$ cat config.mk
export PLATFORM = ihp-sg13g2
export DESIGN_NAME = uart_tx_arbiter_flat
export DESIGN_NICKNAME = d
export VERILOG_FILES = /design/src/rtl/uart_tx_arbiter_if.sv /design/src/rtl/uart_tx_arbiter.sv /design/src/flat_wrapper.sv
export SDC_FILE = /design/constraint.sdc
export NUM_CORES = 1
export LEC_CHECK = 0
export BUFFER_PORTS_ARGS = -buffer_cell sg13g2_buf_2
export CORE_MARGIN = 25
export CORE_UTILIZATION = 49
export CTS_BUF_LIST = sg13g2_buf_8
export DETAILED_ROUTE_END_ITERATION = 10
export MAX_ROUTING_LAYER = Metal4
export PLACE_DENSITY = 0.86
export SKIP_CTS_REPAIR_TIMING = 1
export SLEW_MARGIN = 20
export SYNTH_ARGS = -nofsm -noshare
export SYNTH_HDL_FRONTEND = slang
export SYNTH_SLANG_ARGS = --single-unit
$ cat constraint.sdc
create_clock -name CLK -period 1.3 [get_ports CLK]
set_input_delay 0.26 -clock CLK [delete_from_list [all_inputs] [get_ports CLK]]
set_output_delay 0.26 -clock CLK [all_outputs]
set_load 0.05 [all_outputs]
$ cat src/rtl/uart_tx_arbiter_if.sv
// Handshake bundle between the UART TX arbiter, its byte producers and the serializer.
// master = arbiter side, slave = producers/serializer side.
interface uart_tx_arbiter_if #(
    parameter int SIZE  = 8,
    parameter int N_REQ = 4
);
    localparam int IDX_W = $clog2(N_REQ);

    logic [N_REQ-1:0]      REQ;
    logic [N_REQ-1:0]      LOCK;
    logic [N_REQ*SIZE-1:0] DATA;
    logic [N_REQ-1:0]      ACK;
    logic [SIZE-1:0]       TXDATA;
    logic                  TX_RQ;
    logic                  TX_BUSY;
    logic [IDX_W-1:0]      OWNER;
    logic                  ACTIVE;

    modport master (
        input  REQ, LOCK, DATA, TX_BUSY,
        output ACK, TXDATA, TX_RQ, OWNER, ACTIVE
    );

    modport slave (
        output REQ, LOCK, DATA, TX_BUSY,
        input  ACK, TXDATA, TX_RQ, OWNER, ACTIVE
    );
endinterface

$ cat src/rtl/uart_tx_arbiter.sv
// Shares one UART TX serializer between N_REQ byte producers (round-robin, with owner lock).
// Define UART_TX_ARB_FIXED_PRIO_EN to replace round-robin with fixed lowest-index priority.
module uart_tx_arbiter #(
    parameter int SIZE  = 8,
    parameter int N_REQ = 4
) (
    input  logic               CLK,
    input  logic               R,
    uart_tx_arbiter_if.master  bus
);
    localparam int IDX_W = $clog2(N_REQ);

    typedef enum logic [1:0] {IDLE, LAUNCH, SEND} state_t;

    state_t            state;
    logic [SIZE-1:0]   txdata_q;
    logic              tx_rq_q;
    logic [N_REQ-1:0]  ack_q;
    logic [IDX_W-1:0]  owner_q;
    logic              active_q;

    logic [IDX_W-1:0]  winner;
    logic [IDX_W-1:0]  grant_idx;
    logic              relock;
    logic              do_grant;

`ifdef UART_TX_ARB_FIXED_PRIO_EN
    always_comb begin
        winner = '0;
        for (int i = N_REQ - 1; i >= 0; i--) begin
            if (bus.REQ[IDX_W'(i)]) winner = IDX_W'(i);
        end
    end
`else
    logic [IDX_W-1:0] last_q;

    // Search begins just after the previous winner and wraps around.
    always_comb begin
        logic found;
        int   idx;
        winner = last_q;
        found  = 1'b0;
        idx    = 0;
        for (int i = 1; i <= N_REQ; i++) begin
            idx = (int'(last_q) + i) % N_REQ;
            if (!found && bus.REQ[IDX_W'(idx)]) begin
                winner = IDX_W'(idx);
                found  = 1'b1;
            end
        end
    end
`endif

    assign relock    = bus.LOCK[owner_q] & bus.REQ[owner_q];
    assign grant_idx = (state == SEND) ? owner_q : winner;
    assign do_grant  = !bus.TX_BUSY &&
                       (((state == IDLE) && (|bus.REQ)) || ((state == SEND) && relock));

    // A grant from IDLE and a lock regrant at the end of SEND take identical actions.
    always_ff @(posedge CLK or posedge R) begin
        if (R) begin
            state    <= IDLE;
            txdata_q <= '0;
            tx_rq_q  <= 1'b0;
            ack_q    <= '0;
            owner_q  <= '0;
            active_q <= 1'b0;
`ifndef UART_TX_ARB_FIXED_PRIO_EN
            last_q   <= IDX_W'(N_REQ - 1);
`endif
        end else begin
            ack_q <= '0;
            if (do_grant) begin
                txdata_q <= bus.DATA[int'(grant_idx)*SIZE +: SIZE];
                ack_q    <= {{(N_REQ-1){1'b0}}, 1'b1} << grant_idx;
                tx_rq_q  <= 1'b1;
                owner_q  <= grant_idx;
                active_q <= 1'b1;
`ifndef UART_TX_ARB_FIXED_PRIO_EN
                last_q   <= grant_idx;
`endif
                state    <= LAUNCH;
            end else begin
                case (state)
                    IDLE: ;
                    LAUNCH: begin
                        // Drop TX_RQ once the serializer has started, so it does not restart.
                        if (bus.TX_BUSY) begin
                            tx_rq_q <= 1'b0;
                            state   <= SEND;
                        end
                    end
                    SEND: begin
                        if (!bus.TX_BUSY) begin
                            active_q <= 1'b0;
                            state    <= IDLE;
                        end
                    end
                    default: state <= IDLE;
                endcase
            end
        end
    end

    assign bus.ACK    = ack_q;
    assign bus.TXDATA = txdata_q;
    assign bus.TX_RQ  = tx_rq_q;
    assign bus.OWNER  = owner_q;
    assign bus.ACTIVE = active_q;

endmodule

$ cat src/flat_wrapper.sv
// flat-port wrapper written by rule: the top's interface ports become plain ports
module uart_tx_arbiter_flat 
#(
    parameter int SIZE  = 8,
    parameter int N_REQ = 4
)
  (CLK, R, bus_REQ, bus_LOCK, bus_DATA, bus_TX_BUSY, bus_ACK, bus_TXDATA, bus_TX_RQ, bus_OWNER, bus_ACTIVE);
  uart_tx_arbiter_if #(.SIZE(SIZE), .N_REQ(N_REQ)) bus_i ();
  input  logic CLK;
  input  logic R;
  input wire logic [$bits(bus_i.REQ)-1:0] bus_REQ;
  input wire logic [$bits(bus_i.LOCK)-1:0] bus_LOCK;
  input wire logic [$bits(bus_i.DATA)-1:0] bus_DATA;
  input wire logic [$bits(bus_i.TX_BUSY)-1:0] bus_TX_BUSY;
  output wire logic [$bits(bus_i.ACK)-1:0] bus_ACK;
  output wire logic [$bits(bus_i.TXDATA)-1:0] bus_TXDATA;
  output wire logic [$bits(bus_i.TX_RQ)-1:0] bus_TX_RQ;
  output wire logic [$bits(bus_i.OWNER)-1:0] bus_OWNER;
  output wire logic [$bits(bus_i.ACTIVE)-1:0] bus_ACTIVE;
  assign bus_i.REQ = bus_REQ;
  assign bus_i.LOCK = bus_LOCK;
  assign bus_i.DATA = bus_DATA;
  assign bus_i.TX_BUSY = bus_TX_BUSY;
  assign bus_ACK = bus_i.ACK;
  assign bus_TXDATA = bus_i.TXDATA;
  assign bus_TX_RQ = bus_i.TX_RQ;
  assign bus_OWNER = bus_i.OWNER;
  assign bus_ACTIVE = bus_i.ACTIVE;
  uart_tx_arbiter #(.SIZE(SIZE), .N_REQ(N_REQ)) u_core (.CLK(CLK), .R(R), .bus(bus_i));
endmodule
$ cat ihp-sg13g2_excerpts/config.mk
# Excerpt of ihp-sg13g2/config.mk
# A value set with ?= is a default, which the design's own settings replace.
export DONT_USE_CELLS += \
sg13g2_lgcp_1 \
sg13g2_sighold \
sg13g2_slgcp_1 \
sg13g2_dfrbp_2
export IO_PLACER_V ?= Metal2
export IO_PLACER_H ?= Metal3
export MIN_ROUTING_LAYER    ?= Metal2
export MAX_ROUTING_LAYER    ?= Metal5
$ cat ihp-sg13g2_excerpts/tech.lef
# Excerpt of ihp-sg13g2/lef/sg13g2_tech.lef
LAYER Metal2
  TYPE ROUTING ;
  DIRECTION VERTICAL ;
  PITCH 0.48 ;
  WIDTH 0.20 ;
END Metal2
LAYER Metal3
  TYPE ROUTING ;
  DIRECTION HORIZONTAL ;
  PITCH 0.42 ;
  WIDTH 0.20 ;
END Metal3
LAYER Metal4
  TYPE ROUTING ;
  DIRECTION VERTICAL ;
  PITCH 0.48 ;
  WIDTH 0.20 ;
END Metal4
LAYER Metal5
  TYPE ROUTING ;
  DIRECTION HORIZONTAL ;
  PITCH 0.42 ;
  WIDTH 0.20 ;
END Metal5
# Excerpt of ihp-sg13g2/lef/sg13g2_stdcell.lef
SITE CoreSite
  CLASS CORE ;
  SIZE 0.48 BY 3.78 ;
END CoreSite
$ cat ihp-sg13g2_excerpts/setRC.tcl
# Excerpt of ihp-sg13g2/setRC.tcl
# Resistance in kohm and capacitance in pF, per um of wire. Final timing uses extracted values instead.
set_layer_rc -layer Metal2 -resistance 2.53519E-03 -capacitance 1.69121E-04
set_layer_rc -layer Metal3 -resistance 1.54329E-03 -capacitance 1.82832E-04
set_layer_rc -layer Metal4 -resistance 6.31424E-04 -capacitance 1.66454E-04
set_layer_rc -layer Metal5 -resistance 6.84051E-04 -capacitance 8.57431E-05
set_wire_rc -signal -resistance 2.07259E-03 -capacitance 1.73072E-04
set_wire_rc -clock -resistance 2.48603E-03 -capacitance 1.44812E-04
$ cat ihp-sg13g2_excerpts/cells.lib
/* Parts of the Liberty data used for synthesis and timing (excerpt, values as in the source). It
   holds, for a selection of cell families, the type with the most instances after synthesis of the
   first run. Some cells of the worst setup path after synthesis of the first run are included.
   Delay tables are given for some arcs of that path. Of an arc's conditions, only those that set
   its delay on the path are kept. Further tables are examples, with their first few index points
   only. Everything else is left out. */
/* ihp-sg13g2/lib/sg13g2_stdcell_typ_1p20V_25C.lib */
library (sg13g2_stdcell_typ_1p20V_25C) {
  delay_model : table_lookup;
  capacitive_load_unit (1,pf);
  leakage_power_unit : "1pW";
  time_unit : "1ns";
  voltage_unit : "1V";
  nom_temperature : 25;
  nom_voltage : 1.2;
  operating_conditions (sg13g2_stdcell_typ_1p20V_25C) {
    process : 1;
    temperature : 25;
    voltage : 1.2;
  }
  power_lut_template (POWER_7x7ds1) {
    variable_1 : input_transition_time;
    variable_2 : total_output_net_capacitance;
  }
  lu_table_template (TIMING_DELAY_7x7ds1) {
    variable_1 : input_net_transition;
    variable_2 : total_output_net_capacitance;
  }
  power_lut_template (passive_POWER_7x1ds1) {
    variable_1 : input_transition_time;
  }
  cell (sg13g2_dfrbpq_1) {
    area : 48.9888;
    cell_leakage_power : 510.516;
    pin (Q) {
      direction : "output";
      function : "IQ";
    }
    pin (CLK) {
      direction : "input";
      capacitance : 0.00276968;
      internal_power () {
        rise_power (passive_POWER_7x1ds1) {
          index_1 ("0.0186, 0.0966, 0.174");
          values ( \
            "0.0110468, 0.0106605, 0.0106869" \
          );
        }
      }
    }
    pin (D) {
      direction : "input";
      capacitance : 0.00141962;
    }
    pin (RESET_B) {
      direction : "input";
      capacitance : 0.00508666;
    }
    ff (IQ,IQN) {
      clear : "RESET_B'";
      clocked_on : "CLK";
      next_state : "D";
    }
  }
  cell (sg13g2_inv_1) {
    area : 5.4432;
    cell_leakage_power : 63.0032;
    pin (Y) {
      direction : "output";
      function : "!(A)";
      timing () {
        related_pin : "A";
        timing_sense : negative_unate;
        timing_type : combinational;
        cell_rise (TIMING_DELAY_7x7ds1) {
          index_1 ("0.0186, 0.0966, 0.174, 0.3294, 0.6408, 1.263, 2.5074");
          index_2 ("0.001, 0.0234, 0.039, 0.0648, 0.108, 0.18, 0.3");
          values ( \
            "0.0205647, 0.0848969, 0.128137, 0.199515, 0.318905, 0.518173, 0.849492", \
            "0.0398334, 0.127379, 0.172342, 0.243951, 0.363448, 0.563548, 0.894211", \
            "0.0494593, 0.16103, 0.211237, 0.285953, 0.405855, 0.604919, 0.93662", \
            "0.06145, 0.213087, 0.276414, 0.363301, 0.491278, 0.693125, 1.02497", \
            "0.0755205, 0.288689, 0.374069, 0.487653, 0.64212, 0.86334, 1.20383", \
            "0.0904964, 0.386189, 0.508826, 0.663145, 0.869187, 1.1435, 1.52963", \
            "0.103076, 0.507299, 0.680755, 0.904929, 1.19043, 1.56201, 2.05537" \
          );
        }
      }
    }
    pin (A) {
      direction : "input";
      capacitance : 0.00286745;
    }
  }
  cell (sg13g2_mux4_1) {
    area : 38.1024;
    cell_leakage_power : 464.975;
    pin (X) {
      direction : "output";
      function : "(A0*(!S0*!S1))+(A1*(S0*!S1))+(A2*(!S0*S1))+(A3*(S0*S1))";
      timing () {
        related_pin : "S0";
        timing_sense : negative_unate;
        timing_type : combinational;
        when : "(A2 * !A3 * S1)";
        cell_fall (TIMING_DELAY_7x7ds1) {
          index_1 ("0.0186, 0.0966, 0.174, 0.3294, 0.6408, 1.263, 2.5074");
          index_2 ("0.001, 0.0234, 0.039, 0.0648, 0.108, 0.18, 0.3");
          values ( \
            "0.194835, 0.275779, 0.316005, 0.376246, 0.473544, 0.633285, 0.898353", \
            "0.234428, 0.315231, 0.355565, 0.416041, 0.513167, 0.672991, 0.938279", \
            "0.259685, 0.3404, 0.380296, 0.440952, 0.538142, 0.697789, 0.963171", \
            "0.296848, 0.377372, 0.417106, 0.477745, 0.574825, 0.734406, 0.999884", \
            "0.352369, 0.433161, 0.472763, 0.533236, 0.630368, 0.789764, 1.05485", \
            "0.432988, 0.514317, 0.554269, 0.61458, 0.711835, 0.871289, 1.13639", \
            "0.545097, 0.628162, 0.66899, 0.729649, 0.827378, 0.987331, 1.25271" \
          );
        }
      }
      internal_power () {
        related_pin : "S1";
        rise_power (POWER_7x7ds1) {
          index_1 ("0.0186, 0.0966, 0.174");
          index_2 ("0.001, 0.0234");
          values ( \
            "0.00743647, 0.00773567", \
            "0.00772987, 0.00809227", \
            "0.00800182, 0.00827592" \
          );
        }
      }
    }
    pin (A0) {
      direction : "input";
      capacitance : 0.0027824;
    }
    pin (A1) {
      direction : "input";
      capacitance : 0.00275974;
    }
    pin (A2) {
      direction : "input";
      capacitance : 0.00278105;
    }
    pin (A3) {
      direction : "input";
      capacitance : 0.00284281;
    }
    pin (S0) {
      direction : "input";
      capacitance : 0.00824878;
    }
    pin (S1) {
      direction : "input";
      capacitance : 0.00501805;
    }
  }
  cell (sg13g2_nand2_1) {
    area : 7.2576;
    cell_leakage_power : 81.2456;
    pin (Y) {
      direction : "output";
      function : "!(A*B)";
    }
    pin (A) {
      direction : "input";
      capacitance : 0.00288593;
    }
    pin (B) {
      direction : "input";
      capacitance : 0.00297812;
    }
  }
}
## Word level (Yosys, flattened, before mapping)

Index checks and enable logic that the tools add are counted.

| storage, ports and cells | value |
|---|---|
| word-level logic and storage cells | 79 |
| register bits after elaboration | 20 |
| input port bits | 43 |

| operators by class | value |
|---|---|
| add/subtract/negate cells | 4 |
| shifts and indexed selects | 2 |
| bitwise gates (word level) | 1 |
| muxes and demuxes | 35 |
| reductions and logical operators | 19 |
| order comparisons | 5 |
| equal/unequal tests | 6 |

Operators by type and width:

| kind | count |
|---|---|
| variable part select 32 x 6 -> 8 bit | 1 |
| 2-to-1 mux 1 bit | 19 |
| < comparator 2 x 4 -> 1 bit (second input constant) | 4 |
| 2-to-1 mux 2 bit | 8 |
| binary-select mux 1 bit (select 2 bit) | 6 |
| logical AND 1 bit | 6 |
| inequality test 3 x 2 -> 1 bit (second input constant) | 2 |
| case mux 2 bit (3 select lines) | 1 |
| nonzero test 2 bit | 3 |
| adder 2 x 1 -> 2 bit (second input constant) | 2 |
| adder 2 bit (second input constant) | 2 |
| zero test 1 bit | 4 |
| 2-to-1 mux 4 bit | 1 |
| inequality test 2 x 1 -> 1 bit (second input constant) | 2 |
| AND reduction 2 bit | 2 |
| OR reduction 4 bit | 1 |
| << shifter 1 x 2 -> 4 bit (first input constant) | 1 |
| < comparator 2 x 3 -> 1 bit (second input constant) | 1 |
| AND reduction 3 bit | 1 |
| == test 2 x 1 -> 1 bit (second input constant) | 1 |
| == test 2 bit (second input constant) | 1 |
| zero test 2 bit | 1 |
| bitwise AND 1 bit | 1 |
| logical OR 1 bit | 1 |

## Depth between registers and ports, before layout

Gate-level depths: netlist of the first run.

| depth | value |
|---|---|
| depth in word-level cells | 17 |
| gate-level depth with buffers | 7 |
| gate-level depth less buffers | 6 |

## Least setup slack after synthesis of the first run

OpenSTA, ideal clock, no wires.

| path | value |
|---|---|
| kind | flip-flop to flip-flop |
| from | register u_core.owner_q[1], in the netlist u_core.bus.OWNER[1] |
| to | register u_core.txdata_q[7], in the netlist u_core.bus.TXDATA[7] |
| cell stages (with the launch flop) | 7 |
| arrival time | 1.094 ns |
| slack | 0.070 ns |
| path buffers | 0 |
| period minus slack after synthesis | 1.230 ns |
| required time | 1.164 ns |
| setup time | 0.136 ns |
| cells stage by stage | dfrbpq_1 > inv_1 > mux4_1 > o21ai_1 > nand2_2 > nor2b_1 > a221oi_1 |

| on the way | value |
|---|---|
| word-level cells in the longest chain between the ends | 6 |
| elaborated cells on any way between the ends | 10 |
| classes of those cells | shift (1); mux (5); bitwise (1); reduce/logical (3) |

Ends and longest elaborated chain:

| item | RTL line | RTL |
|---|---|---|
| start, declared | uart_tx_arbiter.sv:19 | `logic [IDX_W-1:0] owner_q;` |
| start signal, assigned | uart_tx_arbiter.sv:77 | `owner_q <= grant_idx;` |
| branches (longest 6 deep; another with variable part select 32 x 6 -> 8 bit) | n/a |  |
| end signal, assigned | uart_tx_arbiter.sv:74 | `txdata_q <= bus.DATA[int'(grant_idx)*SIZE +: SIZE];` |
| end, declared | uart_tx_arbiter.sv:16 | `logic [SIZE-1:0] txdata_q;` |

Several ways; the timed one is not identified. The select of a mux whose other input is x is not followed.
A chain may end at the register's enable or synchronous reset.

## Worst setup path in the final report of the first run

| path | value |
|---|---|
| from | register u_core.last_q[1] |
| to | register u_core.txdata_q[0], in the netlist u_core.bus.TXDATA[0] |

| on the way | value |
|---|---|
| word-level cells in the longest chain between the ends | 16 |
| elaborated cells on any way between the ends | 31 |
| classes of those cells | add/sub (4); shift (1); mux (20); reduce/logical (6) |

Ends and longest elaborated chain:

| item | RTL line | RTL |
|---|---|---|
| start, declared | uart_tx_arbiter.sv:35 | `logic [IDX_W-1:0] last_q;` |
| start signal, assigned | uart_tx_arbiter.sv:69 | `last_q <= IDX_W'(N_REQ - 1);` |
| start signal, assigned | uart_tx_arbiter.sv:80 | `last_q <= grant_idx;` |
| adder 2 x 1 -> 2 bit | uart_tx_arbiter.sv:45 | `idx = (int'(last_q) + i) % N_REQ;` |
| binary-select mux 1 bit (select 2 bit) | uart_tx_arbiter.sv:46 | `if (!found && bus.REQ[IDX_W'(idx)]) begin` |
| 2-to-1 mux 1 bit (not written as such) (2 in a row) | uart_tx_arbiter.sv:46 |  |
| 2-to-1 mux 1 bit | uart_tx_arbiter.sv:46 |  |
| zero test 1 bit | uart_tx_arbiter.sv:46 |  |
| logical AND 1 bit | uart_tx_arbiter.sv:46 |  |
| 2-to-1 mux 1 bit | uart_tx_arbiter.sv:46 |  |
| zero test 1 bit | uart_tx_arbiter.sv:46 |  |
| logical AND 1 bit | uart_tx_arbiter.sv:46 |  |
| 2-to-1 mux 1 bit | uart_tx_arbiter.sv:46 |  |
| zero test 1 bit | uart_tx_arbiter.sv:46 |  |
| logical AND 1 bit | uart_tx_arbiter.sv:46 |  |
| 2-to-1 mux 2 bit * | uart_tx_arbiter.sv:46 |  |
| 2-to-1 mux 2 bit * | uart_tx_arbiter.sv:55 | `assign grant_idx = (state == SEND) ? owner_q : winner;` |
| variable part select 32 x 6 -> 8 bit * | uart_tx_arbiter.sv:74 |  |

Every way passes the cells marked *; elsewhere a longest branch is shown, timed or not. The select of a mux whose other input is x is not followed.

## Cells and area after synthesis of the first run, for the excerpt's cell types

Instances and area:

| library cell | count | area of all instances (µm²) |
|---|---|---|
| dfrbpq_1 | 20 | 979.8 |
| inv_1 | 11 | 59.9 |
| nand2_1 | 10 | 72.6 |
| mux4_1 | 8 | 304.8 |
| types not in the excerpt (19) | 58 | 649.5 |
| all cells | 107 | 2,066.5 |

## Worst setup path after synthesis of the first run, arc by arc

OpenSTA, ideal clock, no wires.

| launch | value |
|---|---|
| kind | flip-flop to flip-flop |
| launch clock arrival | 0.0000 ns |

Arc by arc:

| library cell | timing arc | transitions | slew at the input (ns) | fanout | output load (pF) | cell delay (ns) |
|---|---|---|---|---|---|---|
| dfrbpq_1 | CLK->Q | rise->fall | 0.0000 | 3 | 0.0555 | 0.2713 |
| inv_1 | A->Y | fall->rise | 0.1744 | 2 | 0.0129 | 0.1089 |
| mux4_1 | S0->X | rise->fall | 0.0874 | 1 | 0.0031 | 0.2374 |
| o21ai_1 | B1->Y | fall->rise | 0.0425 | 2 | 0.0090 | 0.0636 |
| nand2_2 | B->Y | rise->fall | 0.1261 | 9 | 0.0370 | 0.1565 |
| nor2b_1 | A->Y | fall->rise | 0.1264 | 5 | 0.0139 | 0.1511 |
| a221oi_1 | A2->Y | rise->fall | 0.1440 | 1 | 0.0014 | 0.1050 |

| at the end point | value |
|---|---|
| arrival time | 1.0937 ns |
| required time | 1.1639 ns |
| slack | 0.0702 ns |

==> flow_summary_export.csv, run 1 <==
group,metric,value,unit
logic_synthesis,yosysWarnings,1,
power,combPwrFrac,0.497,
cts,clkTransAtPathRegs,30,ps
cts,cts.sinks,20,
worst_setup_path,slowest_stage,"dfrbpq_2",
worst_setup_path,crit_fanout,7,
detailed_routing,drtIter0Drc,114,
placed_design,placed_area,0.00269,sq mm
grt,grt_pass1_vias,1093,
power,pwr-share-seq,0.381,
final_layout,fin_area,0.00286,sq mm
logic_synthesis,postSynthAreaPerCell,19.3,sq um
cts,htree_levels,2,
timing,hold_viol_final,0,
logic_synthesis,syn-num-nets,150,
timing,layout_min_cycle_time,1250,ps
final_layout,final_cell_count_no_fill,185,
timing,slew_violations,0,
placed_design,place_congestion,0.686,
grt,antenna_found_initial,0,
placed_design,place_hpwl,4.58,mm
logic_synthesis,syn-instance-count,107,
worst_setup_path,crit_chain,"and2_1, o21ai_1, nand4_1, and2_2, buf_8, buf_1, mux4_1, mux2_1",
floorplanning,pin_count,59,
cts,clk_path_buf_depth,2,
timing,fmax,800,MHz
floorplanning,taps,0,
detailed_routing,wl_metal4,199,um
logic_synthesis,ys_ff_latch,20,
timing,fin_skew,2.38,ps
floorplanning,die_area,0.0132,sq mm
logic_synthesis,ys_types,23,
floorplanning,die_h,115,um
detailed_routing,ant_nets,0,
timing,worst_pin_slew,173,ps
grt,grt_pass1_wl,7.57,mm
grt,grt_overflow_total,0,
final_layout,diodes,0,
power,pwr-share-clk,0.122,
floorplanning,num_rows,16,
final_layout,fill_cells,159,
min_path,hold_path_depth,2,
min_path,hp-class,"flip-flop to flip-flop",
power,p_sw_frac,0.326,
run_status,status,"finished clean",
detailed_routing,wl_metal3,2.04,mm
worst_setup_path,start_kind,"flip-flop",
cts,clock_latency,140,ps
power,intPower,2370,uW
worst_setup_path,cp-startpoint,"u_core.last_q[1]$_DFFE_PP1P_",
power,power_density,1230,mW/mm^2
min_path,min-delay-start,"u_core.bus.TX_RQ$_DFFE_PP0P_",
final_layout,final_cell_mix,"buf_2, dfrbpq_1, inv_1",
power,power_leakage,0.0900,uW
worst_setup_path,r2r-start,"u_core.last_q[1]$_DFFE_PP1P_",
cts,cts_tree,"built",
power,p_switching,1150,uW
timing,relSlewSlack,0.931,
worst_setup_path,critPathMaxStageDelay,210,ps
logic_synthesis,ys_seq_area_frac,0.474,
placed_design,place.port_buffers,58,
final_layout,utilization,0.736,
worst_setup_path,critical_path_class,"flip-flop to flip-flop",
placed_design,dp_cells,177,
detailed_routing,metal2_length,3.21,mm
cts,cts_made_buffers,5,
timing,drv_fanout,0,
grt,grtUsageTotal,0.0777,
final_layout,drive_gt1_frac,0.422,
cts,cts-root-buf,"buf_8",
worst_setup_path,critPathArrivalTime,1270,ps
timing,setup_viol,0,
final_layout,fin_nets,230,
worst_setup_path,worst_setup_path_end_kind,"flip-flop",
worst_setup_path,worst_ep_required_time,1320,ps
job,cap_violations,0,
detailed_routing,wl_per_cell,29.5,um
final_layout,final_common_cell,"buf_2",
power,ir_drop,7.24,mV
grt,grt_max_degree,9,
floorplanning,chipWidth,115,um
final_layout,syn_to_final_growth,38.5,%
detailed_routing,first_pass_iters,4,
timing,tns,0,ps
timing,finalCritPeriodShare,0.962,
detailed_routing,routed_wl,5.45,mm
worst_setup_path,r2r_cells,8,
detailed_routing,via_count,1060,
detailed_routing,drc,0,
floorplanning,core-area,0.00389,sq mm
floorplanning,start_util,0.531,
logic_synthesis,syn_area,0.00207,sq mm
detailed_routing,viasPerCell,5.73,
-- power by group through the flow --
stage                     Sequential (uW)  Clock, uW  Combinational (uW)
final                                1340        429                1750
after global routing                 1360        457                1860
after CTS                            1330        433                1680
after detailed placement             1330          0                1680
after global placement               1330          0                1610
after floorplan                      1650          0                 894
-- registers in the layout (all words and copies together) (netlist names) --
signal,flops
u_core.state,2
u_core.bus.ACK,4
u_core.bus.TX_RQ,1
u_core.last_q,2
u_core.bus.TXDATA,8
u_core.bus.ACTIVE,1
u_core.bus.OWNER,2
-- metrics by stage --
stage / power [uW] / setup WS [ps] / hold slack, ps
after CTS: 3450 / 3.08 / 285
final: 3520 / 49.9 / 281
after floorplan: 2540 / 70.2 / 322
after global routing: 3680 / -25.1 / 298
after detailed placement: 3010 / -75.1 / 278
after global placement: 2940 / -16.9 / 278
-- Yosys cell counts --
master    instances  area (sq um)
nor4_1            1          10.9
nand2b_1          5          45.4
dfrbpq_1         20           980
or2_1             2          18.1
nor2b_1           2          18.1
a21o_1            2          25.4
mux2_1            8           145
a221oi_1          2          29.0
nor2_1            6          43.5
a22oi_1           2          21.7
inv_1            11          59.9
and2_1            3          27.2
nand4_1           2          21.8
and2_2            1          10.9
o21ai_1           8          72.6
nand2b_2          1          14.5
a21oi_1           8          72.6
buf_8             1          23.6
nor3_1            1          9.07
nand2_2           1          10.9
nand2_1          10          72.6
buf_4             2          29.0
mux4_1            8           305
-- path summary, 6_finish.rpt --
check	end	slack, ps
setup / recovery	u_core.bus.TXDATA[0]$_DFFE_PP0P_	50
hold / removal	u_core.bus.TX_RQ$_DFFE_PP0P_	280
setup reg to reg	u_core.bus.TXDATA[0]$_DFFE_PP0P_	50
hold reg to reg	u_core.bus.TX_RQ$_DFFE_PP0P_	280
max in group asynchronous	u_core.bus.ACK[0]$_DFF_PP0_	650
min in group asynchronous	u_core.bus.TXDATA[5]$_DFFE_PP0P_	460
-- metal layers --
| metal | up-vias | share of wire | global-route usage |
|---|---|---|---|
| Metal1 | 563 | - | - |
| Metal2 | 468 | 0.59 | 0.157 |
| Metal3 | 29 | 0.37 | 0.0768 |
| Metal4 | 0 | 0.036 | 0 |
| Metal5 | - | 0 | - |
-- logic make-up after synthesis --
family / synth area share
buf+inv: 0.0544
flops: 0.474
simple gates: 0.147
mux: 0.218
compound gates: 0.107
-- worst max-delay path, delay by kind of cell, from the launching register on --
family | cells | cell delay [ps]
buffers and inverters | 2 | 160
DFF | 1 | 210
and+or+nand+nor | 3 | 380
muxes | 2 | 250
AOI/OAI and AO/OA | 1 | 130
-- area by class of cell --
class | count | area [sq um] | share of cell area
Sequential cell | 20 | 983 | 0.343
Multi-Input combinational cell | 73 | 982 | 0.343
Timing Repair Buffer | 76 | 720 | 0.252
Clock buffer | 5 | 118 | 0.0412
Inverter | 11 | 59.9 | 0.0209
Note: power is estimated with default switching activity, not from simulation.
==> run 2, diff against run 1 <==
- BUFFER_PORTS_ARGS: -buffer_cell sg13g2_buf_2 -> -buffer_cell sg13g2_buf_4
==> flow_summary_export.csv, run 2 (synthesized netlist as in run 1, its figures left out) <==
group,metric,value,unit
run_status,status,"finished clean",
job,cap_violations,0,
power,power_leakage,0.0795,uW
worst_setup_path,start_kind,"flip-flop",
placed_design,place.port_buffers,58,
detailed_routing,wl_per_cell,32.0,um
worst_setup_path,critPathArrivalTime,1320,ps
final_layout,final_cell_mix,"buf_4, dfrbpq_1, buf_1",
grt,antenna_found_initial,0,
timing,hold_ws,296,ps
timing,relSlewSlack,0.917,
cts,cts.sinks,20,
floorplanning,core-area,0.00389,sq mm
power,power_density,1150,mW/mm^2
final_layout,fin_nets,230,
detailed_routing,metal2_length,3.53,mm
grt,grt_pass1_wl,8.27,mm
detailed_routing,viasPerCell,5.99,
timing,slew_violations,0,
detailed_routing,wl_metal4,213,um
final_layout,fill_cells,134,
floorplanning,die_h,115,um
timing,drv_fanout,0,
detailed_routing,via_count,1108,
floorplanning,num_rows,16,
cts,cts-root-buf,"buf_8",
min_path,hold_path_depth,2,
worst_setup_path,r2r-start,"u_core.last_q[1]$_DFFE_PP1P_",
floorplanning,taps,0,
timing,hold_viol_final,0,
power,p_total,3640,uW
cts,clk_path_buf_depth,2,
worst_setup_path,slowest_stage,"dfrbpq_2",
final_layout,drive_gt1_frac,0.411,
final_layout,syn_to_final_growth,53.0,%
worst_setup_path,critical_path.top_delay_family,"simple AND/OR/NAND/NOR gates",
worst_setup_path,crit_fanout,7,
grt,grtUsageTotal,0.0846,
detailed_routing,routed_wl,5.92,mm
floorplanning,chipWidth,115,um
floorplanning,die_area,0.0132,sq mm
worst_setup_path,critical_path_class,"flip-flop to flip-flop",
timing,worst_pin_slew,209,ps
cts,cts_made_buffers,5,
detailed_routing,ant_nets,0,
grt,grt_pass1_vias,1105,
final_layout,final_common_cell,"buf_4",
cts,htree_levels,2,
worst_setup_path,crit_chain,"and2_1, o21ai_1, nand4_1, and2_2, buf_4, mux4_1, mux2_1",
detailed_routing,wl_metal3,2.18,mm
cts,clkTransAtPathRegs,30,ps
worst_setup_path,reg2reg_setup_slack,2,ps
detailed_routing,drtIter0Drc,108,
placed_design,place_hpwl,4.76,mm
timing,layout_min_cycle_time,1300,ps
timing,finalCritPeriodShare,0.999,
final_layout,multi_input_area,985,sq um
timing,setup_viol,0,
placed_design,place_congestion,0.664,
worst_setup_path,critPathMaxStageDelay,210,ps
floorplanning,pin_count,59,
min_path,min_to,"u_core.bus.TX_RQ$_DFFE_PP0P_",
grt,grt_overflow_total,0,
worst_setup_path,critPathBufInv,1,
worst_setup_path,worst_ep_required_time,1320,ps
cts,cts_tree,"built",
worst_setup_path,r2r_cells,7,
power,ir_drop,18.7,mV
floorplanning,start_util,0.531,
timing,fin_skew,2.97,ps
cts,clock_latency,140,ps
worst_setup_path,worst_setup_path_end_kind,"flip-flop",
final_layout,diodes,0,
detailed_routing,first_pass_iters,4,
worst_setup_path,r2r_end,"u_core.bus.TXDATA[6]$_DFFE_PP0P_",
detailed_routing,drc,0,
min_path,hp-class,"flip-flop to flip-flop",
final_layout,largest_reg_flops,8,
final_layout,ff_latch_area,983,sq um
min_path,min-delay-start,"u_core.bus.TX_RQ$_DFFE_PP0P_",
grt,grt_max_degree,9,
timing,fmax,770,MHz
==> run 2: changes by cell type in the layout (fill, tap and decap cells not counted) <==
cell / delta
buf_1: +3
buf_2: -60
buf_4: +58
buf_8: -1
nor2b_1: -1
nor2b_2: +1
==> run 2: worst max-delay path by stage <==
stage | startpoint | slack, ps | cells after the start | endpoint
final | u_core.last_q[1]$_DFFE_PP1P_ | 2 | 7 | u_core.bus.TXDATA[6]$_DFFE_PP0P_
after CTS | u_core.last_q[0]$_DFFE_PP1P_ | 5 | 7 | u_core.bus.TXDATA[6]$_DFFE_PP0P_
after detailed placement | bus_REQ[0] | -40 | 8 | u_core.bus.TXDATA[1]$_DFFE_PP0P_
after global routing | u_core.last_q[0]$_DFFE_PP1P_ | -40 | 7 | u_core.bus.TXDATA[3]$_DFFE_PP0P_
after global placement | bus_REQ[0] | 20 | 8 | u_core.bus.TXDATA[6]$_DFFE_PP0P_
after floorplan | u_core.bus.OWNER[1]$_DFFE_PP0P_ | 70 | 6 | u_core.bus.TXDATA[7]$_DFFE_PP0P_
==> run 2: layout make-up <==
class                   instances  share of cell area
clock buffers                   5              0.0373
inverters                      11              0.0189
multi-input cells              73               0.312
flip-flops and latches         20               0.311
repair buffers                 76               0.321
==> run 2: worst min-delay path: cells and delay by family (launching register included) <==
| family | cells | cell delay [ps] |
|---|---|---|
| AOI/OAI and AO/OA | 1 | 50 |
| buffers and inverters | 1 | 40 |
| DFF | 1 | 180 |
==> run 2: report_power, final <==
group | switching (uW) | internal (uW)
Sequential | 133 | 1210
Combinational | 887 | 962
Clock | 157 | 283
==> run 2: stage by stage <==
stage / setup slack (ps) / util / instances / instance area (sq um) / setup TNS (ps)
after CTS: 5.35 / 0.802 / 181 / 3120 / 0
after detailed placement: -38.4 / 0.771 / 176 / 3000 / -98.3
final: 1.94 / 0.813 / 185 / 3160 / 0
after global placement: 16.2 / 0.771 / 176 / 3000 / 0
after floorplan: 70.2 / - / 107 / 2070 / 0
after global routing: -38.9 / 0.813 / 185 / 3160 / -203
==> run 2: metal layers <==
layer / part of all wire / vias up / GRT usage
Metal5: 0 / - / -
Metal2: 0.60 / 496 / 0.168
Metal4: 0.036 / 0 / 0.00147
Metal1: - / 563 / -
Metal3: 0.37 / 49 / 0.0841
